Note: the PDK is modified. The flow below ran on ASAP7 with modified .lib files, in which the cells' delays, pin capacitances and power were randomly rescaled. The results are therefore not those of the original ASAP7. The other PDK files (.lef, .gds, wire RC) are unchanged.

--- src/rtl/adc_ctrl_pkg.sv ---
// adc_ctrl_pkg: shared state type, frame constants and command-word builder for the serial ADC controller
package adc_ctrl_pkg;
  localparam int FRAME_BITS = 16;
  localparam int DATA_BITS = 12;
  typedef enum logic [1:0] {IDLE, SETUP, SHIFT, GAP} state_e;
  function automatic logic [FRAME_BITS-1:0] cmd_word(input logic [2:0] ch);
    return {1'b1, ch, {(FRAME_BITS-4){1'b0}}};
  endfunction
endpackage

--- src/rtl/adc_serial_ctrl_if.sv ---
// adc_serial_ctrl_if: CPU request/result handshake plus ADC pin bundle
interface adc_serial_ctrl_if;
  import adc_ctrl_pkg::*;
  logic START;
  logic [2:0] CH;
  logic BUSY;
  logic DONE;
  logic [DATA_BITS-1:0] DATA;
  logic ADC_CS_N;
  logic ADC_SCLK;
  logic ADC_DIN;
  logic ADC_DOUT;
  modport slave(input START, CH, ADC_DOUT, output BUSY, DONE, DATA, ADC_CS_N, ADC_SCLK, ADC_DIN);
  modport master(output START, CH, ADC_DOUT, input BUSY, DONE, DATA, ADC_CS_N, ADC_SCLK, ADC_DIN);
endinterface

--- src/rtl/adc_sclk_prescaler.sv ---
// adc_sclk_prescaler: half-period tick generator for the ADC serial clock
module adc_sclk_prescaler #(
  parameter int HALF_DIV = 25
) (
  input  logic CLK,
  input  logic RST,
  input  logic CLR,
  input  logic ENA,
  output logic TICK
);
  localparam int CW = $clog2(HALF_DIV);
  logic [CW-1:0] cnt_q, cnt_d;
  always_comb begin
    TICK = ENA && (cnt_q == CW'(HALF_DIV - 1));
    cnt_d = CLR ? '0 : !ENA ? cnt_q : TICK ? '0 : cnt_q + 1'b1;
  end
  always_ff @(posedge CLK) begin
    if (RST) cnt_q <= '0;
    else cnt_q <= cnt_d;
  end
endmodule

--- src/rtl/adc_serial_ctrl.sv ---
// adc_serial_ctrl: runs one 16-bit SPI conversion frame on the serial ADC per accepted START
module adc_serial_ctrl
  import adc_ctrl_pkg::*;
#(
  parameter int HALF_DIV = 25
) (
  input logic CLK,
  input logic RST,
  adc_serial_ctrl_if.slave bus
);
  state_e state_q, state_d;
  logic [FRAME_BITS-1:0] tx_q, tx_d, rx_q, rx_d, cmd;
  logic [4:0] bit_q, bit_d;
  logic [DATA_BITS-1:0] data_q, data_d;
  logic busy_q, busy_d, done_q, done_d, cs_n_q, cs_n_d, sclk_q, sclk_d, din_q, din_d;
  logic tick;
  adc_sclk_prescaler #(.HALF_DIV(HALF_DIV)) u_presc (
    .CLK(CLK),
    .RST(RST),
    .CLR(state_q == IDLE),
    .ENA(state_q != IDLE),
    .TICK(tick)
  );
  always_comb begin
    state_d = state_q;
    tx_d = tx_q;
    rx_d = rx_q;
    bit_d = bit_q;
    data_d = data_q;
    busy_d = busy_q;
    done_d = 1'b0;
    cs_n_d = cs_n_q;
    sclk_d = sclk_q;
    din_d = din_q;
    cmd = cmd_word(bus.CH);
    case (state_q)
      IDLE: if (bus.START) begin
        state_d = SETUP;
        tx_d = {cmd[FRAME_BITS-2:0], 1'b0};
        din_d = cmd[FRAME_BITS-1];
        cs_n_d = 1'b0;
        busy_d = 1'b1;
      end
      SETUP: begin
        bit_d = '0;
        state_d = tick ? SHIFT : SETUP;
      end
      SHIFT: if (tick) begin
        sclk_d = !sclk_q;
        // ADC drives on falling SCLK, so sample on our rising half and update DIN on the falling one
        if (!sclk_q) rx_d = {rx_q[FRAME_BITS-2:0], bus.ADC_DOUT};
        else begin
          bit_d = bit_q + 1'b1;
          din_d = tx_q[FRAME_BITS-1];
          tx_d = {tx_q[FRAME_BITS-2:0], 1'b0};
          if (bit_q == 5'(FRAME_BITS - 1)) begin
            state_d = GAP;
            cs_n_d = 1'b1;
            din_d = 1'b0;
          end
        end
      end
      GAP: if (tick) begin
        state_d = IDLE;
        data_d = rx_q[FRAME_BITS-1 -: DATA_BITS];
        done_d = 1'b1;
        busy_d = 1'b0;
      end
      default: state_d = IDLE;
    endcase
  end
  always_ff @(posedge CLK) begin
    if (RST) begin
      state_q <= IDLE;
      tx_q <= '0;
      rx_q <= '0;
      bit_q <= '0;
      data_q <= '0;
      busy_q <= 1'b0;
      done_q <= 1'b0;
      cs_n_q <= 1'b1;
      sclk_q <= 1'b0;
      din_q <= 1'b0;
    end else begin
      state_q <= state_d;
      tx_q <= tx_d;
      rx_q <= rx_d;
      bit_q <= bit_d;
      data_q <= data_d;
      busy_q <= busy_d;
      done_q <= done_d;
      cs_n_q <= cs_n_d;
      sclk_q <= sclk_d;
      din_q <= din_d;
    end
  end
  assign bus.BUSY = busy_q;
  assign bus.DONE = done_q;
  assign bus.DATA = data_q;
  assign bus.ADC_CS_N = cs_n_q;
  assign bus.ADC_SCLK = sclk_q;
  assign bus.ADC_DIN = din_q;
endmodule

--- src/flat_wrapper.sv ---
// flat-port wrapper written by rule: the top's interface ports become plain ports
module adc_serial_ctrl_flat import adc_ctrl_pkg::*;
#(
  parameter int HALF_DIV = 25
)
  (CLK, RST, bus_START, bus_CH, bus_ADC_DOUT, bus_BUSY, bus_DONE, bus_DATA, bus_ADC_CS_N, bus_ADC_SCLK, bus_ADC_DIN);
  adc_serial_ctrl_if bus_i ();
  input logic CLK;
  input logic RST;
  input wire logic [$bits(bus_i.START)-1:0] bus_START;
  input wire logic [$bits(bus_i.CH)-1:0] bus_CH;
  input wire logic [$bits(bus_i.ADC_DOUT)-1:0] bus_ADC_DOUT;
  output wire logic [$bits(bus_i.BUSY)-1:0] bus_BUSY;
  output wire logic [$bits(bus_i.DONE)-1:0] bus_DONE;
  output wire logic [$bits(bus_i.DATA)-1:0] bus_DATA;
  output wire logic [$bits(bus_i.ADC_CS_N)-1:0] bus_ADC_CS_N;
  output wire logic [$bits(bus_i.ADC_SCLK)-1:0] bus_ADC_SCLK;
  output wire logic [$bits(bus_i.ADC_DIN)-1:0] bus_ADC_DIN;
  assign bus_i.START = bus_START;
  assign bus_i.CH = bus_CH;
  assign bus_i.ADC_DOUT = bus_ADC_DOUT;
  assign bus_BUSY = bus_i.BUSY;
  assign bus_DONE = bus_i.DONE;
  assign bus_DATA = bus_i.DATA;
  assign bus_ADC_CS_N = bus_i.ADC_CS_N;
  assign bus_ADC_SCLK = bus_i.ADC_SCLK;
  assign bus_ADC_DIN = bus_i.ADC_DIN;
  adc_serial_ctrl #(.HALF_DIV(HALF_DIV)) u_core (.CLK(CLK), .RST(RST), .bus(bus_i));
endmodule
--- config.mk ---
export PLATFORM = asap7
export DESIGN_NAME = adc_serial_ctrl_flat
export DESIGN_NICKNAME = d
export VERILOG_FILES = /design/src/rtl/adc_ctrl_pkg.sv /design/src/rtl/adc_serial_ctrl_if.sv /design/src/rtl/adc_sclk_prescaler.sv /design/src/rtl/adc_serial_ctrl.sv /design/src/flat_wrapper.sv
export SDC_FILE = /design/constraint.sdc
export NUM_CORES = 1
export LEC_CHECK = 0
export BC_NLDM_LIB_FILES = /design/modified/asap7sc7p5t_AO_RVT_FF_nldm_211120.lib /design/modified/asap7sc7p5t_INVBUF_RVT_FF_nldm_220122.lib /design/modified/asap7sc7p5t_OA_RVT_FF_nldm_211120.lib /design/modified/asap7sc7p5t_SIMPLE_RVT_FF_nldm_211120.lib /design/modified/asap7sc7p5t_SEQ_RVT_FF_nldm_220123.lib
export BUFFER_PORTS_ARGS = -buffer_cell BUFx2_ASAP7_75t_R
export CORE_AREA = 1.5 1.5 12.8 13
export CORNER = BC
export CTS_CLUSTER_DIAMETER = 25
export DETAILED_ROUTE_END_ITERATION = 10
export DIE_AREA = 0 0 14.3 14.5
export PLACE_DENSITY_LB_ADDON = 0.05
export SLEW_MARGIN = 15
export SYNTH_ARGS = -nofsm -noshare
export SYNTH_HDL_FRONTEND = slang
export SYNTH_HIERARCHICAL = 1
export SYNTH_MINIMUM_KEEP_SIZE = 0
export SYNTH_SLANG_ARGS = --single-unit
--- constraint.sdc ---
# times in ps, capacitances in fF
create_clock -name CLK -period 420 [get_ports CLK]
set_clock_uncertainty 5 [all_clocks]
set_input_delay 21 -clock CLK [delete_from_list [all_inputs] [get_ports CLK]]
set_output_delay 21 -clock CLK [all_outputs]
set_load 2 [all_outputs]
--- asap7_excerpts/config.mk ---
# Some lines of asap7/config.mk
# The design's config.mk overrides what is set with ?=.
export DONT_USE_CELLS          = *x1p*_ASAP7* *xp*_ASAP7*
export DONT_USE_CELLS          += SDF* ICG*
export IO_PLACER_H             ?= M4
export IO_PLACER_V             ?= M5
export PLACE_DENSITY ?= 0.60
export MIN_ROUTING_LAYER       ?= M2
export MIN_CLK_ROUTING_LAYER   ?= M4
export MAX_ROUTING_LAYER       ?= M7
--- asap7_excerpts/tech.lef ---
# Some lines of asap7/lef/asap7_tech_1x_201209.lef
LAYER M1
  TYPE ROUTING ;
  DIRECTION VERTICAL ;
  PITCH 0.036 ;
  WIDTH 0.018 ;
END M1
LAYER M2
  TYPE ROUTING ;
  DIRECTION HORIZONTAL ;
  WIDTH 0.018 ;
  PITCH 0.045 0.036 ;
END M2
LAYER M3
  TYPE ROUTING ;
  DIRECTION VERTICAL ;
  PITCH 0.036 ;
  WIDTH 0.018 ;
END M3
LAYER M4
  TYPE ROUTING ;
  DIRECTION HORIZONTAL ;
  PITCH 0.048 ;
  WIDTH 0.024 ;
END M4
LAYER M5
  TYPE ROUTING ;
  DIRECTION VERTICAL ;
  PITCH 0.048 ;
  WIDTH 0.024 ;
END M5
LAYER M6
  TYPE ROUTING ;
  DIRECTION HORIZONTAL ;
  PITCH 0.064 ;
  WIDTH 0.032 ;
END M6
LAYER M7
  TYPE ROUTING ;
  DIRECTION VERTICAL ;
  PITCH 0.064 ;
  WIDTH 0.032 ;
  TYPE ROUTING ;
  DIRECTION VERTICAL ;
END M7
# Some lines of asap7/lef/asap7sc7p5t_28_R_1x_220121a.lef
SITE asap7sc7p5t
  CLASS CORE ;
  SIZE 0.054 BY 0.270 ;
END asap7sc7p5t
--- asap7_excerpts/setRC.tcl ---
# Some lines of asap7/setRC.tcl
# Resistance in kohm and capacitance in fF, per um of wire. Final timing uses extracted values instead.
set_layer_rc -layer M2 -resistance 4.62311E-02 -capacitance 1.84542E-01
set_layer_rc -layer M3 -resistance 3.63251E-02 -capacitance 1.53955E-01
set_layer_rc -layer M4 -resistance 2.03083E-02 -capacitance 1.89434E-01
set_layer_rc -layer M5 -resistance 1.93005E-02 -capacitance 1.71593E-01
set_layer_rc -layer M6 -resistance 1.18619E-02 -capacitance 1.76146E-01
set_layer_rc -layer M7 -resistance 1.25311E-02 -capacitance 1.47030E-01
set_wire_rc -signal -resistance 3.23151E-02 -capacitance 1.73323E-01
set_wire_rc -clock -resistance 5.13971E-02 -capacitance 1.44549E-01
--- asap7_excerpts/modified/cells.lib ---
/* modified .lib: these are not the original PDK's values */
/* Excerpt of the modified library that the flow read. Cells: for some kinds of gate, the type with
   the most total area after synthesis of the first run. It also covers part of the worst setup path
   after synthesis of the first run. Some of that path's arcs have their delay table, with only the
   index points near the path's slews and loads. Where several tables fit an arc's edges, the
   slowest sets its delay; tables that set no delay on this path are left out. The other tables are
   samples, cut to their first index points. All files have the units and conditions of the first.
   Everything else is left out. */
/* /design/modified/asap7sc7p5t_AO_RVT_FF_nldm_211120.lib (modified) */
library (asap7sc7p5t_AO_RVT_FF_nldm_211120) {
  delay_model : table_lookup;
  capacitive_load_unit (1,ff);
  leakage_power_unit : "1pW";
  time_unit : "1ps";
  voltage_unit : "1V";
  input_threshold_pct_fall : 50;
  input_threshold_pct_rise : 50;
  nom_voltage : 0.77;
  output_threshold_pct_fall : 50;
  output_threshold_pct_rise : 50;
  slew_lower_threshold_pct_fall : 10;
  slew_lower_threshold_pct_rise : 10;
  slew_upper_threshold_pct_fall : 90;
  slew_upper_threshold_pct_rise : 90;
  lu_table_template (delay_template_7x7_x1) {
    variable_1 : input_net_transition;
    variable_2 : total_output_net_capacitance;
  }
  cell (AO21x1_ASAP7_75t_R) {
    area : 0.08748;
    leakage_power () {
      value : 67.2524;
    }
    pin (Y) {
      direction : output;
      function : "(A1 * A2) + (B)";
      timing () {
        related_pin : "A1";
        timing_sense : positive_unate;
        timing_type : combinational;
        cell_rise (delay_template_7x7_x1) {
          index_1 ("5, 10, 20");
          index_2 ("0.72, 1.44");
          values ( \
            "8.73691, 10.3487", \
            "9.35901, 10.9734", \
            "10.389, 12.0329" \
          );
        }
      }
    }
    pin (A1) {
      direction : input;
      capacitance : 0.527007;
      rise_capacitance : 0.527007;
      fall_capacitance : 0.519857;
    }
    pin (A2) {
      direction : input;
      capacitance : 0.539047;
      rise_capacitance : 0.539047;
      fall_capacitance : 0.538901;
    }
    pin (B) {
      direction : input;
      capacitance : 0.539294;
      rise_capacitance : 0.532795;
      fall_capacitance : 0.539294;
    }
  }
}
/* /design/modified/asap7sc7p5t_INVBUF_RVT_FF_nldm_220122.lib (modified) */
library (asap7sc7p5t_INVBUF_RVT_FF_nldm_211120) {
  lu_table_template (delay_template_7x7_x1) {
    variable_1 : input_net_transition;
    variable_2 : total_output_net_capacitance;
  }
  cell (BUFx2_ASAP7_75t_R) {
    area : 0.0729;
    leakage_power () {
      value : 77.411;
    }
    pin (Y) {
      direction : output;
      function : "A";
      timing () {
        related_pin : "A";
        timing_sense : positive_unate;
        timing_type : combinational;
        cell_fall (delay_template_7x7_x1) {
          index_1 ("5, 10, 20");
          index_2 ("5.76, 11.52, 23.04");
          values ( \
            "20.5863, 27.9448, 42.211", \
            "22.2932, 29.6495, 43.9315", \
            "25.6184, 32.93, 47.2041" \
          );
        }
      }
    }
    pin (A) {
      direction : input;
      capacitance : 0.496256;
      rise_capacitance : 0.496256;
      fall_capacitance : 0.495967;
    }
  }
  cell (INVx1_ASAP7_75t_R) {
    area : 0.04374;
    leakage_power () {
      value : 48.272;
    }
    pin (Y) {
      direction : output;
      function : "!A";
      timing () {
        related_pin : "A";
        timing_sense : negative_unate;
        timing_type : combinational;
        cell_fall (delay_template_7x7_x1) {
          index_1 ("10, 20, 40");
          index_2 ("2.88, 5.76");
          values ( \
            "10.6875, 16.8961", \
            "13.4974, 19.9742", \
            "17.5726, 25.6149" \
          );
        }
      }
    }
    pin (A) {
      direction : input;
      capacitance : 0.594833;
      rise_capacitance : 0.5948;
      fall_capacitance : 0.594833;
    }
  }
}
/* /design/modified/asap7sc7p5t_OA_RVT_FF_nldm_211120.lib (modified) */
library (asap7sc7p5t_OA_RVT_FF_nldm_211120) {
  lu_table_template (delay_template_7x7_x1) {
    variable_1 : input_net_transition;
    variable_2 : total_output_net_capacitance;
  }
  power_lut_template (power_template_7x7_x1) {
    variable_1 : input_transition_time;
    variable_2 : total_output_net_capacitance;
  }
  cell (OA211x2_ASAP7_75t_R) {
    area : 0.11664;
    leakage_power () {
      value : 99.9817;
    }
    pin (Y) {
      direction : output;
      function : "(A1 * B * C) + (A2 * B * C)";
      timing () {
        related_pin : "B";
        timing_sense : positive_unate;
        timing_type : combinational;
        when : "(A1 * !A2 * C)";
        cell_rise (delay_template_7x7_x1) {
          index_1 ("10, 20");
          index_2 ("1.44, 2.88, 5.76");
          values ( \
            "17.854, 20.2959, 24.3579", \
            "19.6688, 22.1111, 26.1697" \
          );
        }
      }
      internal_power () {
        related_pin : "C";
        when : "(!A1 * A2 * B)";
        rise_power (power_template_7x7_x1) {
          index_1 ("5, 10, 20");
          index_2 ("1.44, 2.88");
          values ( \
            "0.411181, 0.42193", \
            "0.407368, 0.417753", \
            "0.402635, 0.411409" \
          );
        }
      }
    }
    pin (A1) {
      direction : input;
      capacitance : 0.579048;
      rise_capacitance : 0.574204;
      fall_capacitance : 0.579048;
    }
    pin (A2) {
      direction : input;
      capacitance : 0.610348;
      rise_capacitance : 0.609972;
      fall_capacitance : 0.610348;
    }
    pin (B) {
      direction : input;
      capacitance : 0.467608;
      rise_capacitance : 0.467608;
      fall_capacitance : 0.460411;
    }
    pin (C) {
      direction : input;
      capacitance : 0.478569;
      rise_capacitance : 0.478569;
      fall_capacitance : 0.469882;
    }
  }
}
/* /design/modified/asap7sc7p5t_SIMPLE_RVT_FF_nldm_211120.lib (modified) */
library (asap7sc7p5t_SIMPLE_RVT_FF_nldm_250407) {
  lu_table_template (delay_template_7x7) {
    variable_1 : input_net_transition;
    variable_2 : total_output_net_capacitance;
  }
  power_lut_template (power_template_7x7) {
    variable_1 : input_transition_time;
    variable_2 : total_output_net_capacitance;
  }
  cell (AND2x4_ASAP7_75t_R) {
    area : 0.1458;
    pin (Y) {
      direction : output;
      function : "(A * B)";
      timing () {
        related_pin : "B";
        timing_sense : positive_unate;
        timing_type : combinational;
        cell_rise (delay_template_7x7) {
          index_1 ("10, 20, 40");
          index_2 ("2.88, 5.76");
          values ( \
            "15.3512, 17.8184", \
            "17.9037, 20.3854", \
            "21.2212, 23.7376" \
          );
        }
      }
    }
    pin (A) {
      direction : input;
      capacitance : 1.04931;
      rise_capacitance : 1.04931;
      fall_capacitance : 1.02828;
    }
    pin (B) {
      direction : input;
      capacitance : 1.01119;
      rise_capacitance : 1.00939;
      fall_capacitance : 1.01119;
    }
  }
  cell (AND3x1_ASAP7_75t_R) {
    area : 0.08748;
    cell_leakage_power : 83.827;
    leakage_power () {
      value : 83.827;
    }
    pin (Y) {
      direction : output;
      function : "(A * B * C)";
    }
    pin (A) {
      direction : input;
      capacitance : 0.607589;
      rise_capacitance : 0.606752;
      fall_capacitance : 0.607589;
    }
    pin (B) {
      direction : input;
      capacitance : 0.569576;
      rise_capacitance : 0.569576;
      fall_capacitance : 0.559187;
    }
    pin (C) {
      direction : input;
      capacitance : 0.600238;
      rise_capacitance : 0.600238;
      fall_capacitance : 0.589135;
    }
  }
  cell (NAND2x1_ASAP7_75t_R) {
    area : 0.08748;
    cell_leakage_power : 62.7996;
    leakage_power () {
      value : 62.7996;
    }
    pin (Y) {
      direction : output;
      function : "(!A) + (!B)";
      timing () {
        related_pin : "B";
        timing_sense : negative_unate;
        timing_type : combinational;
        cell_rise (delay_template_7x7) {
          index_1 ("20, 40, 80");
          index_2 ("0.72, 1.44, 2.88, 5.76, 11.52");
          values ( \
            "8.84066, 11.2992, 15.193, 22.0162, 35.4636", \
            "11.7301, 14.9512, 20.063, 28.0601, 41.5826", \
            "16.0596, 20.3009, 27.0021, 37.588, 53.7405" \
          );
        }
      }
      internal_power () {
        related_pin : "B";
        rise_power (power_template_7x7) {
          index_1 ("5, 10");
          index_2 ("0.72, 1.44, 2.88");
          values ( \
            "0.388488, 0.424743, 0.457916", \
            "0.354324, 0.385779, 0.422366" \
          );
        }
      }
    }
    pin (A) {
      direction : input;
      capacitance : 1.28399;
      rise_capacitance : 1.28399;
      fall_capacitance : 1.24392;
    }
    pin (B) {
      direction : input;
      capacitance : 1.28585;
      rise_capacitance : 1.28394;
      fall_capacitance : 1.28585;
    }
  }
  cell (NOR2x1_ASAP7_75t_R) {
    area : 0.08748;
    cell_leakage_power : 43.1205;
    leakage_power () {
      value : 43.1205;
    }
    pin (Y) {
      direction : output;
      function : "(!A * !B)";
      timing () {
        related_pin : "A";
        timing_sense : negative_unate;
        timing_type : combinational;
        cell_rise (delay_template_7x7) {
          index_1 ("5, 10, 20");
          index_2 ("0.72, 1.44, 2.88");
          values ( \
            "4.39324, 5.61638, 8.0087", \
            "5.18236, 6.44454, 8.84883", \
            "6.199, 7.70387, 10.3754" \
          );
        }
      }
    }
    pin (A) {
      direction : input;
      capacitance : 1.30733;
      rise_capacitance : 1.2633;
      fall_capacitance : 1.30733;
    }
    pin (B) {
      direction : input;
      capacitance : 1.32503;
      rise_capacitance : 1.32503;
      fall_capacitance : 1.32268;
    }
  }
  cell (OR3x1_ASAP7_75t_R) {
    area : 0.08748;
    cell_leakage_power : 111.394;
    leakage_power () {
      value : 111.394;
    }
    pin (Y) {
      direction : output;
      function : "(A) + (B) + (C)";
    }
    pin (A) {
      direction : input;
      capacitance : 0.823656;
      rise_capacitance : 0.823656;
      fall_capacitance : 0.822108;
    }
    pin (B) {
      direction : input;
      capacitance : 0.772616;
      rise_capacitance : 0.75784;
      fall_capacitance : 0.772616;
    }
    pin (C) {
      direction : input;
      capacitance : 0.814298;
      rise_capacitance : 0.797785;
      fall_capacitance : 0.814298;
    }
  }
  cell (OR4x1_ASAP7_75t_R) {
    area : 0.10206;
    pin (Y) {
      direction : output;
      function : "(A) + (B) + (C) + (D)";
      timing () {
        related_pin : "D";
        timing_sense : positive_unate;
        timing_type : combinational;
        cell_fall (delay_template_7x7) {
          index_1 ("10, 20, 40, 80");
          index_2 ("2.88, 5.76, 11.52");
          values ( \
            "19.9715, 24.646, 32.9752", \
            "20.8647, 25.5307, 33.8692", \
            "22.343, 27.0488, 35.3969", \
            "24.4691, 29.2765, 37.7592" \
          );
        }
      }
    }
    pin (A) {
      direction : input;
      capacitance : 0.827732;
      rise_capacitance : 0.827732;
      fall_capacitance : 0.825779;
    }
    pin (B) {
      direction : input;
      capacitance : 0.773193;
      rise_capacitance : 0.758701;
      fall_capacitance : 0.773193;
    }
    pin (C) {
      direction : input;
      capacitance : 0.771541;
      rise_capacitance : 0.755579;
      fall_capacitance : 0.771541;
    }
    pin (D) {
      direction : input;
      capacitance : 0.794358;
      rise_capacitance : 0.777004;
      fall_capacitance : 0.794358;
    }
  }
  cell (XNOR2x2_ASAP7_75t_R) {
    area : 0.16038;
    cell_leakage_power : 129.667;
    leakage_power () {
      value : 129.667;
    }
    pin (Y) {
      direction : output;
      function : "(A * B) + (!A * !B)";
      timing () {
        related_pin : "A";
        timing_sense : non_unate;
        timing_type : combinational;
        cell_rise (delay_template_7x7) {
          index_1 ("5, 10, 20");
          index_2 ("1.44, 2.88");
          values ( \
            "12.0265, 13.3416", \
            "12.6966, 14.0148", \
            "13.8695, 15.186" \
          );
        }
      }
    }
    pin (A) {
      direction : input;
      capacitance : 1.24458;
      rise_capacitance : 1.2372;
      fall_capacitance : 1.24458;
    }
    pin (B) {
      direction : input;
      capacitance : 1.16649;
      rise_capacitance : 1.16649;
      fall_capacitance : 1.05595;
    }
  }
}
/* /design/modified/asap7sc7p5t_SEQ_RVT_FF_nldm_220123.lib (modified) */
library (asap7sc7p5t_SEQ_RVT_FF_nldm_220123) {
  lu_table_template (delay_template_7x7) {
    variable_1 : input_net_transition;
    variable_2 : total_output_net_capacitance;
  }
  power_lut_template (passive_power_template_7x1) {
    variable_1 : input_transition_time;
  }
  cell (DFFHQNx1_ASAP7_75t_R) {
    area : 0.2916;
    leakage_power () {
      value : 152.205;
    }
    pin (QN) {
      direction : output;
      function : "IQN";
      timing () {
        related_pin : "CLK";
        timing_sense : non_unate;
        timing_type : rising_edge;
        cell_fall (delay_template_7x7) {
          index_1 ("5, 10");
          index_2 ("0.72, 1.44, 2.88");
          values ( \
            "27.7101, 30.7785, 35.7463", \
            "29.0216, 32.0927, 37.0617" \
          );
        }
      }
    }
    pin (CLK) {
      direction : input;
      capacitance : 0.51157;
      rise_capacitance : 0.5071;
      fall_capacitance : 0.51157;
      internal_power () {
        when : "(!D * !QN)";
        fall_power (passive_power_template_7x1) {
          index_1 ("5, 10");
          values ( \
            "1.27739, 1.26708" \
          );
        }
      }
    }
    pin (D) {
      direction : input;
      capacitance : 0.608923;
      rise_capacitance : 0.608923;
      fall_capacitance : 0.606871;
    }
    ff (IQN,IQNN) {
      clocked_on : "CLK";
      next_state : "!D";
    }
  }
}
The following results are with the modified .lib, not the original.
Cells and area after synthesis of the first run, for the excerpt's cell types.
Cells by type: DFFHQNx1 (count 48, area of all instances 13.997 um^2); OA211x2 (count 35, area of all instances 4.082 um^2); NAND2x1 (count 33, area of all instances 2.887 um^2); INVx1 (count 42, area of all instances 1.837 um^2); AND3x1 (count 9, area of all instances 0.787 um^2); BUFx2 (count 9, area of all instances 0.656 um^2); OR3x1 (count 7, area of all instances 0.612 um^2); AO21x1 (count 4, area of all instances 0.350 um^2); NOR2x1 (count 4, area of all instances 0.350 um^2); OR4x1 (count 3, area of all instances 0.306 um^2); AND2x4 (count 2, area of all instances 0.292 um^2); XNOR2x2 (count 1, area of all instances 0.160 um^2); types not in the excerpt (15) (count 37, area of all instances 4.666 um^2); total (count 234, area of all instances 30.982 um^2).

Cell delays on the worst setup path before layout of the first run. Ideal clock, no wire load.

Path kind: flip-flop to flip-flop. Launch clock arrival: 0.0 ps.

Arc by arc: DFFHQNx1 (arc CLK to QN, transitions rise to fall, slew at the input 0.0 ps, fanout 4, load 2.16 fF, cell delay 32.0 ps); BUFx2 (arc A to Y, transitions fall to fall, slew at the input 18.1 ps, fanout 10, load 7.48 fF, cell delay 27.2 ps); NAND2x1 (arc B to Y, transitions fall to rise, slew at the input 22.8 ps, fanout 4, load 3.52 fF, cell delay 17.4 ps); AND2x4 (arc B to Y, transitions rise to rise, slew at the input 23.1 ps, fanout 2, load 1.61 fF, cell delay 17.3 ps); AND5x2 (arc E to Y, transitions rise to rise, slew at the input 6.8 ps, fanout 6, load 4.41 fF, cell delay 33.7 ps); INVx1 (arc A to Y, transitions rise to fall, slew at the input 20.8 ps, fanout 5, load 3.57 fF, cell delay 15.2 ps); OR4x1 (arc D to Y, transitions fall to fall, slew at the input 20.2 ps, fanout 3, load 3.07 fF, cell delay 21.2 ps); BUFx2 (arc A to Y, transitions fall to fall, slew at the input 12.8 ps, fanout 10, load 8.81 fF, cell delay 27.1 ps); NAND2x1 (arc B to Y, transitions fall to rise, slew at the input 26.1 ps, fanout 1, load 0.47 fF, cell delay 8.8 ps); OA211x2 (arc B to Y, transitions rise to rise, slew at the input 10.9 ps, fanout 1, load 0.61 fF, cell delay 16.6 ps).

Arrival: 216.5 ps. Data required time: 402.0 ps. Path slack: 185.5 ps.

The following results are with the modified .lib, not the original.
==> results of run 1 <==
cell families after synthesis:
group	share of synthesized area
AO/OA/AOI/OAI	0.214
AND/OR/NAND/NOR	0.213
XOR/XNOR	0.00518
flip-flops	0.452
buffers and inverters	0.116
sequential cells by signal (all words and copies together) (netlist names):
signal / flops
u_core/bus.ADC_CS_N: 1
u_core/bus.ADC_SCLK: 1
u_core/tx_q: 3
u_core/u_presc/cnt_q: 5
u_core/bit_q: 5
u_core/bus.DONE: 1
u_core/bus.BUSY: 1
u_core/rx_q: 16
u_core/bus.DATA: 12
u_core/bus.ADC_DIN: 1
u_core/state_q: 2
cells in the mapped netlist, drive strengths merged (2+ instances only):
master / count
INV: 43
NAND2: 33
AND3: 10
AO21: 4
DFFHQN: 48
AO221: 2
OA21: 8
NOR2: 4
OAI21: 6
OR4: 3
OA211: 35
OR3: 7
BUF: 14
AND2: 9
critical path, cell delays in order, from the launching register on:
cell and delay, ps:
DFFHQNx1 62, NAND2x1 29, AND2x4 19, AND5x2 35
AND3x1 60, OA211x2 29
per-layer routing:
| metal | vias up | wire length (µm) | global-route usage |
|---|---|---|---|
| M5 | 0 | 15 | 0.0126 |
| M1 | 823 | - | - |
| M6 | 0 | 0 | 0 |
| M2 | 1041 | 245 | 0.0739 |
| M7 | - | 0 | 0 |
| M4 | 17 | 36 | 0.0184 |
| M3 | 63 | 256 | 0.0644 |
through the flow:
stage               hold slack, ps  instances
global route                  1.17        344
CTS                           1.45        344
finish                        2.55        344
floorplan                     20.4        234
detailed placement            34.8        327
global placement              35.1        327
final cells by class:
class	count	area [µm²]
clock buffer	6	0.831
clock inverter	2	0.423
fill	601	92.6
inverter	43	1.98
multi-input combinational	129	13.4
sequential	48	14.0
tap	84	2.45
timing repair buffer	32	2.33
worst paths after layout:
path / start / end / slack [ps] / cells after the start
max: u_core/state_q[1] / u_core/bus.DATA[1] / 168 / 5
min: RST / u_core/bus.ADC_CS_N / 3 / 3
max reg2reg: u_core/state_q[1] / u_core/bus.DATA[1] / 168 / 5
min reg2reg: u_core/bus.ADC_DIN / u_core/bus.ADC_DIN / 35 / 2
power by group through the flow:
stage	combinational [mW]	clock [mW]	sequential (mW)
after detailed placement	0.0213	0	0.318
after CTS	0.0247	0.178	0.305
final	0.0243	0.173	0.305
after floorplan	0.0186	0	0.316
after global placement	0.0214	0	0.318
after global routing	0.0257	0.183	0.306
layout by cell type (no fill, tap or decap), drive strengths merged, types with 3 or more instances in the layout:
cell and count:
OA21 8, DFFHQN 48, NAND2 33, NOR2 4
BUF 38, OR4 3, INV 44, OAI21 6
OA211 35, OR3 7, AO21 4, AND2 9
AND3 10
what timing repair did:
item	in CTS	in global routing
setup buffers	0	0
resized for setup	0	0
endpoints found under the hold margin	12	0
setup endpoints to repair	0	0
hold buffers	9	0
==> results.md, run 1 <==
* Reg clk slew, reported paths at 24 ps
* Unrepaired setup endpoints after global routing: false
* Mean Syn Cell Area at 0.132 µm²
* Fin crit share at 0.599
* CTS tree: done
* Setup ws final at 168 ps
* Net Sw Frac at 0.150
* Largest area contributor in the netlist: DFFHQNx1
* Fin util at 0.277
* DR DRC count at 0
* Global route overflow at 0
* GPL Wtd Cong at 0.480
* CTS Buffer Depth at 2
* Crit. End Element: flip-flop
* Fin. Hold Viols at 0
* Chip Width at 14.3 µm
* TritonCTS Buffers at 5
* Predominant post-synthesis flop cell: DFFHQNx1
* Combinational power share at 0.048
* Post-place setup slack at 167 ps
* Cell count after synthesis at 234
* Starting density of the core at 0.242
* Area delta synth->final at 14.3%
* Initial DRC Count at 48
* Vias at 1944
* Status: completed
* Overall Global Routing Usage at 0.0346
* CP arrival at 288 ps
* Core area at 128 µm²
* Mapped cell area at 31.0 µm²
* Die ar. at 207 µm²
* Rel. slew slack at 0.514
* Synth top area share at 0.452
* Final net count at 266
* Synthesis Warnings at 34
* Vias in the first global route at 1887
* Clock Latency Late Sink at 48 ps
* Post-synthesis sequential area ratio at 0.452
* Vias/cell at 5.65
* Peak VDD IR at 0.00804 V
* Antenna viol nets, final at 0
* Internal Power at 0.427 mW
* Max Cap Viol at 0
* Critical path launch point type: flip-flop
* Dpl cell area at 33.5 µm²
* Req. time, crit path at 456 ps
* PD cells at 14200 nW/µm²
* Lkg Pwr at 22.5 nW
* Total negative slack at 0 ps
* Proportion of layout cells with a drive suffix above 1 at 0.377
* Design Area, Final at 35.4 µm²
* Total power at 0.502 mW
* Switching power at 0.0753 mW
* Post-synth cell types at 27
* Antenna diodes at 0
* Die Y-Extent at 14.5 µm
* Cell Rows at 42
* Asr flop ratio synth at 0
* IO Port Bufs at 23
* CTS Sinks at 48
* Pre-antenna DRT Iters at 2
* Avg WL per Cell at 1.61 µm
* Slew Viols, Final at 0
* Max Fanout on Critical Path at 16
* Setup violations, final at 0
* Maximum level of the CTS H-tree at 2
* Min cycle time layout at 252 ps
* Synth Register Bits at 48
* Largest net degree at the start of global routing at 38
* Hold Crit Class: input pin to flip-flop
* Final HPWL DP at 367 µm
* WL final at 553 µm
* Mapped Nets at 241
* # IOs at 24
* Power share of the sequential group at 0.608
* Worst-margin pin slew at 156 ps
* Clock share of power at 0.344
* Synth area leaders: DFFHQNx1, OA211x2, NAND2x1, INVx1, OA21x2
* Clock root cell: BUFx4
* Max Fclk at 3.97 GHz
* Worst Setup Path Type: flip-flop to flip-flop
* First-pass GRT wire length at 912 µm
Power figures use the tool's default switching activity.
==> run 2: changes to the inputs <==
--- a/config.mk
+++ b/config.mk
@@ -5,13 +5,14 @@
 export SDC_FILE = /design/constraint.sdc
 export NUM_CORES = 1
 export LEC_CHECK = 0
+export ABC_AREA = 1
 export BC_NLDM_LIB_FILES = /design/modified/asap7sc7p5t_AO_RVT_FF_nldm_211120.lib /design/modified/asap7sc7p5t_INVBUF_RVT_FF_nldm_220122.lib /design/modified/asap7sc7p5t_OA_RVT_FF_nldm_211120.lib /design/modified/asap7sc7p5t_SIMPLE_RVT_FF_nldm_211120.lib /design/modified/asap7sc7p5t_SEQ_RVT_FF_nldm_220123.lib
 export BUFFER_PORTS_ARGS = -buffer_cell BUFx2_ASAP7_75t_R
-export CORE_AREA = 1.5 1.5 12.8 13
+export CORE_AREA = 1.5 1.5 13.6 13.8
 export CORNER = BC
 export CTS_CLUSTER_DIAMETER = 25
 export DETAILED_ROUTE_END_ITERATION = 10
-export DIE_AREA = 0 0 14.3 14.5
+export DIE_AREA = 0 0 15.1 15.3
 export PLACE_DENSITY_LB_ADDON = 0.05
 export SLEW_MARGIN = 15
 export SYNTH_ARGS = -nofsm -noshare
==> constraint.sdc (replaced) <==
# times in ps, capacitances in fF
create_clock -name CLK -period 210 [get_ports CLK]
set_clock_uncertainty 5 [all_clocks]
set_input_delay 10.5 -clock CLK [delete_from_list [all_inputs] [get_ports CLK]]
set_output_delay 10.5 -clock CLK [all_outputs]
set_load 2 [all_outputs]
The following results are with the modified .lib, not the original.
==> run 2 against run 1 <==
Net effect:
- setup slack got worse by 160 ps
- count of clock-buffer cells in the layout did not move
- power rose to 2.9 times the previous value
- wire length rose by 7.8%
- first-iteration DRC count fell by 63%
- sequential cell count did not move
- largest cell class is now multi-input gates
- non-clock buffer count rose by 22
- largest power group unchanged
- sequential share of layout area fell by 5.6 points
==> results.md, run 2 <==
* Status: completed (unchanged)
* Largest area contributor in the netlist: DFFHQNx1 (unchanged)
* Hold Crit Class: input pin to flip-flop (unchanged)
* Starting density of the core at 0.244 (was 0.242)
* Die ar. at 231 µm² (was 207 µm²)
* Crit. End Element: flip-flop (unchanged)
* Setup ws final at 9.48 ps (was 168 ps)
* Peak VDD IR at 0.00633 V (was 0.00804 V)
* Synth Register Bits at 48 (unchanged)
* Hold-critical path endpoint: u_core/bit_q[4] (was u_core/bus.ADC_CS_N)
* Cell count after synthesis at 267 (was 234)
* Synth area leaders: DFFHQNx1, AOI21x1, OA21x2, NOR2x1, INVx1 (was DFFHQNx1, OA211x2, NAND2x1, INVx1, OA21x2)
* CP max-delay cell: DFFHQNx1 (unchanged)
* Most frequent cells in the layout: DFFHQNx1, INVx1, AOI21x1 (was DFFHQNx1, INVx1, OA211x2)
* Mapped Nets at 274 (was 241)
* Antenna viol nets, final at 0 (unchanged)
* CTS Sinks at 48 (unchanged)
* Initial DRC Count at 18 (was 48)
* Rel. slew slack at 0.722 (was 0.514)
* Most common cell in the netlist: DFFHQNx1 (unchanged)
* Post-place setup slack at 19.6 ps (was 167 ps)
* Predominant post-synthesis flop cell: DFFHQNx1 (unchanged)
* Global route overflow at 0 (unchanged)
* Core area at 146 µm² (was 128 µm²)
* Antenna diodes at 0 (unchanged)
* Worst Setup Path Type: flip-flop to flip-flop (unchanged)
* Critical path launch point type: flip-flop (unchanged)
* Switching power at 0.377 mW (was 0.0753 mW)
* DR DRC count at 0 (unchanged)
* WL final at 596 µm (was 553 µm)
* Reg with most FFs: u_core/rx_q (unchanged)
* Mean Syn Cell Area at 0.134 µm² (was 0.132 µm²)
* Fin util at 0.282 (was 0.277)
* GR Util M2 at 0.0808 (was 0.0739)
* Synth top area share at 0.392 (was 0.452)
* Max Fanout on Critical Path at 32 (was 16)
* Inst Count DP at 376 (was 327)
* Power share of the sequential group at 0.467 (was 0.608)
* Vias at 2064 (was 1944)
* IO Port Bufs at 23 (unchanged)
* Final net count at 320 (was 266)
* Design Area, Final at 41.2 µm² (was 35.4 µm²)
* Asr flop ratio synth at 0 (unchanged)
* Synthesis Warnings at 34 (unchanged)
* Combinational power share at 0.296 (was 0.048)
* Register-to-Register Path Depth at 9 (was 5)
* Vias/cell at 5.11 (was 5.65)
* Slew Viols, Final at 0 (unchanged)
* Overall Global Routing Usage at 0.0347 (was 0.0346)
* Internal Power at 1.09 mW (was 0.427 mW)
* Max incr delay on CP at 40 ps (was 62 ps)
* Min-Delay Path Depth at 3 (unchanged)
* Worst path cell trace: NAND2x2 -> INVx3 -> NOR2x1 -> AND3x1 -> INVx2 -> OR4x2 -> AOI21x1 -> OA21x2 -> BUFx2 (was NAND2x1 -> AND2x4 -> AND5x2 -> AND3x1 -> OA211x2)
* Pre-antenna DRT Iters at 2 (unchanged)
* Total negative slack at 0 ps (unchanged)
* Hold path start: RST (unchanged)
* Req. time, crit path at 246 ps (was 456 ps)
* Most common cell after layout, fill and taps aside: DFFHQNx1 (unchanged)
* Layer with the highest usage: M2 (unchanged)
* Post-synthesis sequential area ratio at 0.392 (was 0.452)
* Worst reg2reg path endpoint: u_core/rx_q[0] (was u_core/bus.DATA[1])
* Final Instance Count excl. Fillers at 404 (was 344)
* Clock share of power at 0.237 (was 0.344)
* CTS tree: done (unchanged)
* Min cycle time layout at 201 ps (was 252 ps)
* Area delta synth->final at 15.5% (was 14.3%)
* Maximum level of the CTS H-tree at 2 (unchanged)
* CTS Buffer Depth at 2 (unchanged)
* PD cells at 35600 nW/µm² (was 14200 nW/µm²)
* Clock Latency Late Sink at 49 ps (was 48 ps)
* Dpl cell area at 38.5 µm² (was 33.5 µm²)
* Grt M4 use at 0.0131 (was 0.0184)
* M3 usage at 0.0599 (was 0.0644)
* TritonCTS Buffers at 5 (unchanged)
* Reg2Reg Setup Slack at 9 ps (was 168 ps)
* Fin. Hold Viols at 0 (unchanged)
* Cell Rows at 45 (was 42)
* Die Y-Extent at 15.3 µm (was 14.5 µm)
* Unrepaired setup endpoints after global routing: false (unchanged)
* Clock root cell: BUFx4 (unchanged)
* Reg clk slew, reported paths at 23 ps (was 24 ps)
* Max Cap Viol at 0 (unchanged)
* Proportion of layout cells with a drive suffix above 1 at 0.382 (was 0.377)
* Max Fclk at 4.99 GHz (was 3.97 GHz)
* Avg WL per Cell at 1.48 µm (was 1.61 µm)
* Mapped cell area at 35.7 µm² (was 31.0 µm²)
* Net Sw Frac at 0.257 (was 0.150)
* CP arrival at 237 ps (was 288 ps)
* Worst-margin pin slew at 88.9 ps (was 156 ps)
* Final HPWL DP at 448 µm (was 367 µm)
* Number of flip-flops in the largest register at 16 (unchanged)
* Chip Width at 15.1 µm (was 14.3 µm)
* Worst r2r src: u_core/state_q[0] (was u_core/state_q[1])
* Setup violations, final at 0 (unchanged)
* GPL Wtd Cong at 0.488 (was 0.480)
* Synth cell count leaders: DFFHQNx1, INVx1, AOI21x1 (was DFFHQNx1, INVx1, OA211x2)
* Fin crit share at 0.955 (was 0.599)
* # IOs at 24 (unchanged)
* Lkg Pwr at 24.7 nW (was 22.5 nW)
* Post-synth cell types at 27 (unchanged)
* Largest net degree at the start of global routing at 33 (was 38)
* Vias in the first global route at 2064 (was 1887)
* First-pass GRT wire length at 989 µm (was 912 µm)
run 2: cell count changes after synthesis, moves of 8 or more:
| cell | delta |
|---|---|
| AOI21x1 | +43 |
| NOR2x1 | +20 |
| OA21x2 | +22 |
| NOR3x1 | +8 |
| BUFx2 | -9 |
| NAND2x1 | -26 |
| OA211x2 | -35 |
run 2: what timing repair did:
action / in CTS / in global routing
setup buffers: 0 / 0
setup endpoints to repair: 0 / 1
hold endpoints to repair: 19 / 0
hold buffers: 20 / 0
gates resized for setup: 0 / 0
run 2: critical path, delay by kind of cell, from the launching register on:
family                 cells  cell delay, ps
buffers and inverters      3              31
flip-flops                 1              40
AND/OR/NAND/NOR            4              85
AO/OA/AOI/OAI              2              25
run 2: cells by family (layout without fill, tap and decap cells):
logic type	count (synthesis)	count (layout)	synth area share
compound gates	86	86	0.269
xor+xnor	2	2	0.00898
buf+inv	69	116	0.145
flops	48	48	0.392
simple gates	62	62	0.185
run 2: worst max-delay path by stage:
stage,from,end,slack (ps)
2_1_floorplan,u_core/state_q[0],u_core/rx_q[5],0.5
3_3_place_gp,u_core/state_q[0],u_core/rx_q[15],21
3_5_place_dp,u_core/state_q[0],u_core/rx_q[11],20
4_1_cts,u_core/state_q[0],u_core/rx_q[0],10
5_1_grt,u_core/state_q[1],u_core/rx_q[0],0.1
6_report,u_core/state_q[0],u_core/rx_q[0],9
run 2: stage by stage:
step / hold slack (ps) / power (mW)
CTS: 2.38 / 1.48
detailed placement: 23.4 / 1.12
global route: 4.31 / 1.51
floorplan: 10.1 / 1.10
finish: 4.03 / 1.47
global placement: 23.2 / 1.12
run 2: per-layer routing:
metal	share of wire	routed length, µm
M5	0.037	22
M3	0.43	255
M4	0.049	29
M2	0.48	289
M6	0	0
M7	0	0
run 2: power groups by stage:
stage               Combinational, mW  Clock, mW  Sequential, mW
floorplan                       0.390          0           0.707
global placement                0.405          0           0.712
detailed placement              0.403          0           0.712
CTS                             0.439      0.359           0.686
global route                    0.456      0.367           0.688
finish                          0.435      0.348           0.686
run 2: area by class of cell:
cell class                      instances  area, µm²
Clock buffer                            6      0.831
Clock inverter                          2      0.423
Fill cell                             710        105
Inverter                               54       2.58
Multi-Input combinational cell        150       16.5
Sequential cell                        48       14.0
Tap cell                               90       2.62
Timing Repair Buffer                   54       4.27
==> run 3: changes to the inputs <==
--- a/config.mk
+++ b/config.mk
@@ -14,6 +14,7 @@
 export DETAILED_ROUTE_END_ITERATION = 10
 export DIE_AREA = 0 0 15.1 15.3
 export PLACE_DENSITY_LB_ADDON = 0.05
+export SETUP_SLACK_MARGIN = 10.0
 export SLEW_MARGIN = 15
 export SYNTH_ARGS = -nofsm -noshare
 export SYNTH_HDL_FRONTEND = slang
The following results are with the modified .lib, not the original.
==> run 3 against run 2 <==
Net effect:
- wire length shrank 1.8%
- utilization is essentially flat
- global-route usage shrank 0.070 points
- clock power shrank 3%
- die area is the same
- sequential share of layout area grew 0.060 points
- count of clock-buffer cells in the layout is the same
- sequential power is essentially flat
- worst hold slack lost 2.3 ps
- critical endpoint is now u_core/tx_q[15]
==> results.md, run 3 (same netlist as run 2, synthesis figures left out) <==
* Proportion of layout cells with a drive suffix above 1 at 0.389 (was 0.382)
* DRT M2 WL at 280 µm (was 289 µm)
* Switching power at 0.373 mW (was 0.377 mW)
* Most frequent cells in the layout: DFFHQNx1, INVx1, BUFx2 (was DFFHQNx1, INVx1, AOI21x1)
* Lkg Pwr at 24.9 nW (was 24.7 nW)
* Net Sw Frac at 0.255 (was 0.257)
* CP arrival at 230 ps (was 237 ps)
* Largest net degree at the start of global routing at 33 (unchanged)
* Setup violations, final at 0 (unchanged)
* Rel. slew slack at 0.742 (was 0.722)
* Status: completed (unchanged)
* Total negative slack at 0 ps (unchanged)
* Initial DRC Count at 15 (was 18)
* CTS Sinks at 48 (unchanged)
* Clock root cell: BUFx4 (unchanged)
* Worst Setup Path Type: flip-flop to flip-flop (unchanged)
* Crit. End Element: flip-flop (unchanged)
* Avg WL per Cell at 1.44 µm (was 1.48 µm)
* Final net count at 322 (was 320)
* Core area at 146 µm² (unchanged)
* PD cells at 35600 nW/µm² (about the same)
* Post-CTS setup buffers at 0 (unchanged)
* Internal Power at 1.09 mW (about the same)
* Area delta synth->final at 15.3% (was 15.5%)
* Peak VDD IR at 0.00558 V (was 0.00633 V)
* Combinational power share at 0.301 (was 0.296)
* Power share of the sequential group at 0.468 (was 0.467)
* Die Y-Extent at 15.3 µm (unchanged)
* Starting density of the core at 0.244 (unchanged)
* Max Fclk at 5.22 GHz (was 4.99 GHz)
* Unrepaired setup endpoints after global routing: false (unchanged)
* TritonCTS Buffers at 5 (unchanged)
* Antenna diodes at 0 (unchanged)
* Fin. Hold Viols at 0 (unchanged)
* Global route overflow at 0 (unchanged)
* First-pass GRT wire length at 976 µm (was 989 µm)
* CTS tree: done (unchanged)
* Vias in the first global route at 2057 (was 2064)
* Pre-antenna DRT Iters at 2 (unchanged)
* Maximum level of the CTS H-tree at 2 (unchanged)
* # IOs at 24 (unchanged)
* Slew Viols, Final at 0 (unchanged)
* Final HPWL DP at 437 µm (was 448 µm)
* Reg clk slew, reported paths at 23 ps (about the same)
* Most common cell after layout, fill and taps aside: DFFHQNx1 (unchanged)
* Cell Rows at 45 (unchanged)
* Worst-margin pin slew at 82.5 ps (was 88.9 ps)
* Reg with most FFs: u_core/rx_q (unchanged)
* CTS Buffer Depth at 2 (unchanged)
* Post-place setup slack at 22.0 ps (was 19.6 ps)
* Setup ws final at 18.6 ps (was 9.48 ps)
* Min cycle time layout at 191 ps (was 201 ps)
* Max Cap Viol at 0 (unchanged)
* Total power at 1.47 mW (about the same)
* Vias/cell at 5.16 (was 5.11)
* Antenna viol nets, final at 0 (unchanged)
* Worst path cell trace: NAND2x2 -> INVx3 -> NOR2x1 -> AND3x2 -> INVx3 -> NOR2x1 -> AOI21x1 -> OR2x2 -> BUFx2 -> AOI21x1 -> BUFx2 (was NAND2x2 -> INVx3 -> NOR2x1 -> AND3x1 -> INVx2 -> OR4x2 -> AOI21x1 -> OA21x2 -> BUFx2)
* Vias at 2094 (was 2064)
* Number of flip-flops in the largest register at 16 (unchanged)
* Chip Width at 15.1 µm (unchanged)
* Overall Global Routing Usage at 0.0340 (was 0.0347)
* DR WL M3 at 259 µm (was 255 µm)
* Clock Latency Late Sink at 48 ps (was 49 ps)
* Clock share of power at 0.231 (was 0.237)
* Critical path launch point type: flip-flop (unchanged)
* Max incr delay on CP at 40 ps (about the same)
* Max Fanout on Critical Path at 7 (was 32)
* Hold Crit Class: input pin to flip-flop (unchanged)
* Die ar. at 231 µm² (unchanged)
* WL final at 585 µm (was 596 µm)
* Req. time, crit path at 248 ps (was 246 ps)
* IO Port Bufs at 23 (unchanged)
* CP max-delay cell: DFFHQNx1 (unchanged)
* GPL Wtd Cong at 0.484 (was 0.488)
* Fin crit share at 0.912 (was 0.955)
* DR DRC count at 0 (unchanged)
* Crit path buf inv count at 4 (was 3)
* Largest delay share family, worst path: simple AND/OR/NAND/NOR gates (unchanged)
* M4 WL post-DR at 28 µm (was 29 µm)
run 3: cell count changes in the layout (fill, tap and decap cells not counted):
cell,previous run,this run
BUFx2,43,45
INVx2,4,3
AND3x2,0,1
INVx3,2,4
CKINVDCx5p33,1,0
AND3x1,2,1
run 3: through the flow:
step	cell area, µm²	util	hold slack [ps]	instances
global route	41.2	0.281	3.59	406
CTS	41.2	0.281	0.553	406
detailed placement	38.5	0.263	23.4	376
floorplan	35.7	-	10.1	267
finish	41.2	0.281	1.70	406
global placement	38.5	0.263	23.2	376
run 3: per-layer routing:
metal	track usage	share of wire
M7	0	0
M6	0	0
M5	0.0122	0.031
M4	0.0162	0.048
M3	0.0613	0.44
M2	0.0767	0.48
run 3: worst paths after layout:
| check | startpoint | endpoint | slack [ps] | depth (start not counted) |
|---|---|---|---|---|
| min reg2reg | u_core/bit_q[3] | u_core/bit_q[3] | 24 | 1 |
| max | u_core/state_q[0] | u_core/tx_q[15] | 19 | 11 |
| max reg2reg | u_core/state_q[0] | u_core/tx_q[15] | 19 | 11 |
| min | RST | u_core/bit_q[4] | 2 | 3 |
run 3: worst register-to-register path: stages (launching register included):
cell and delay [ps]:
DFFHQNx1 40, NAND2x2 13, INVx3 9, NOR2x1 7, AND3x2 27, INVx3 7, NOR2x1 14, AOI21x1 18
OR2x2 13, BUFx2 13, AOI21x1 5, BUFx2 15
run 3: power groups by stage:
stage          clock network (mW)  registers (mW)  logic, mW
2_1_floorplan                   0           0.707      0.389
3_3_place_gp                    0           0.712      0.404
3_5_place_dp                    0           0.712      0.402
4_1_cts                     0.348           0.686      0.446
5_1_grt                     0.358           0.688      0.462
6_report                    0.339           0.686      0.441
run 3: what timing repair did:
| action | 4_1_cts | 5_1_grt |
|---|---|---|
| hold buffers | 22 | 0 |
| setup endpoints to repair | 0 | 2 |
| resized for setup | 0 | 1 |
| hold endpoints to repair | 18 | 0 |
run 3: cell type report:
cell class | instances | area (µm²)
clock inverters | 2 | 0.175
flip-flops and latches | 48 | 14.0
fillers | 714 | 105
inverters | 54 | 2.60
well taps | 90 | 2.62
repair buffers | 56 | 4.42
clock buffers | 6 | 0.831
multi-input cells | 150 | 16.5
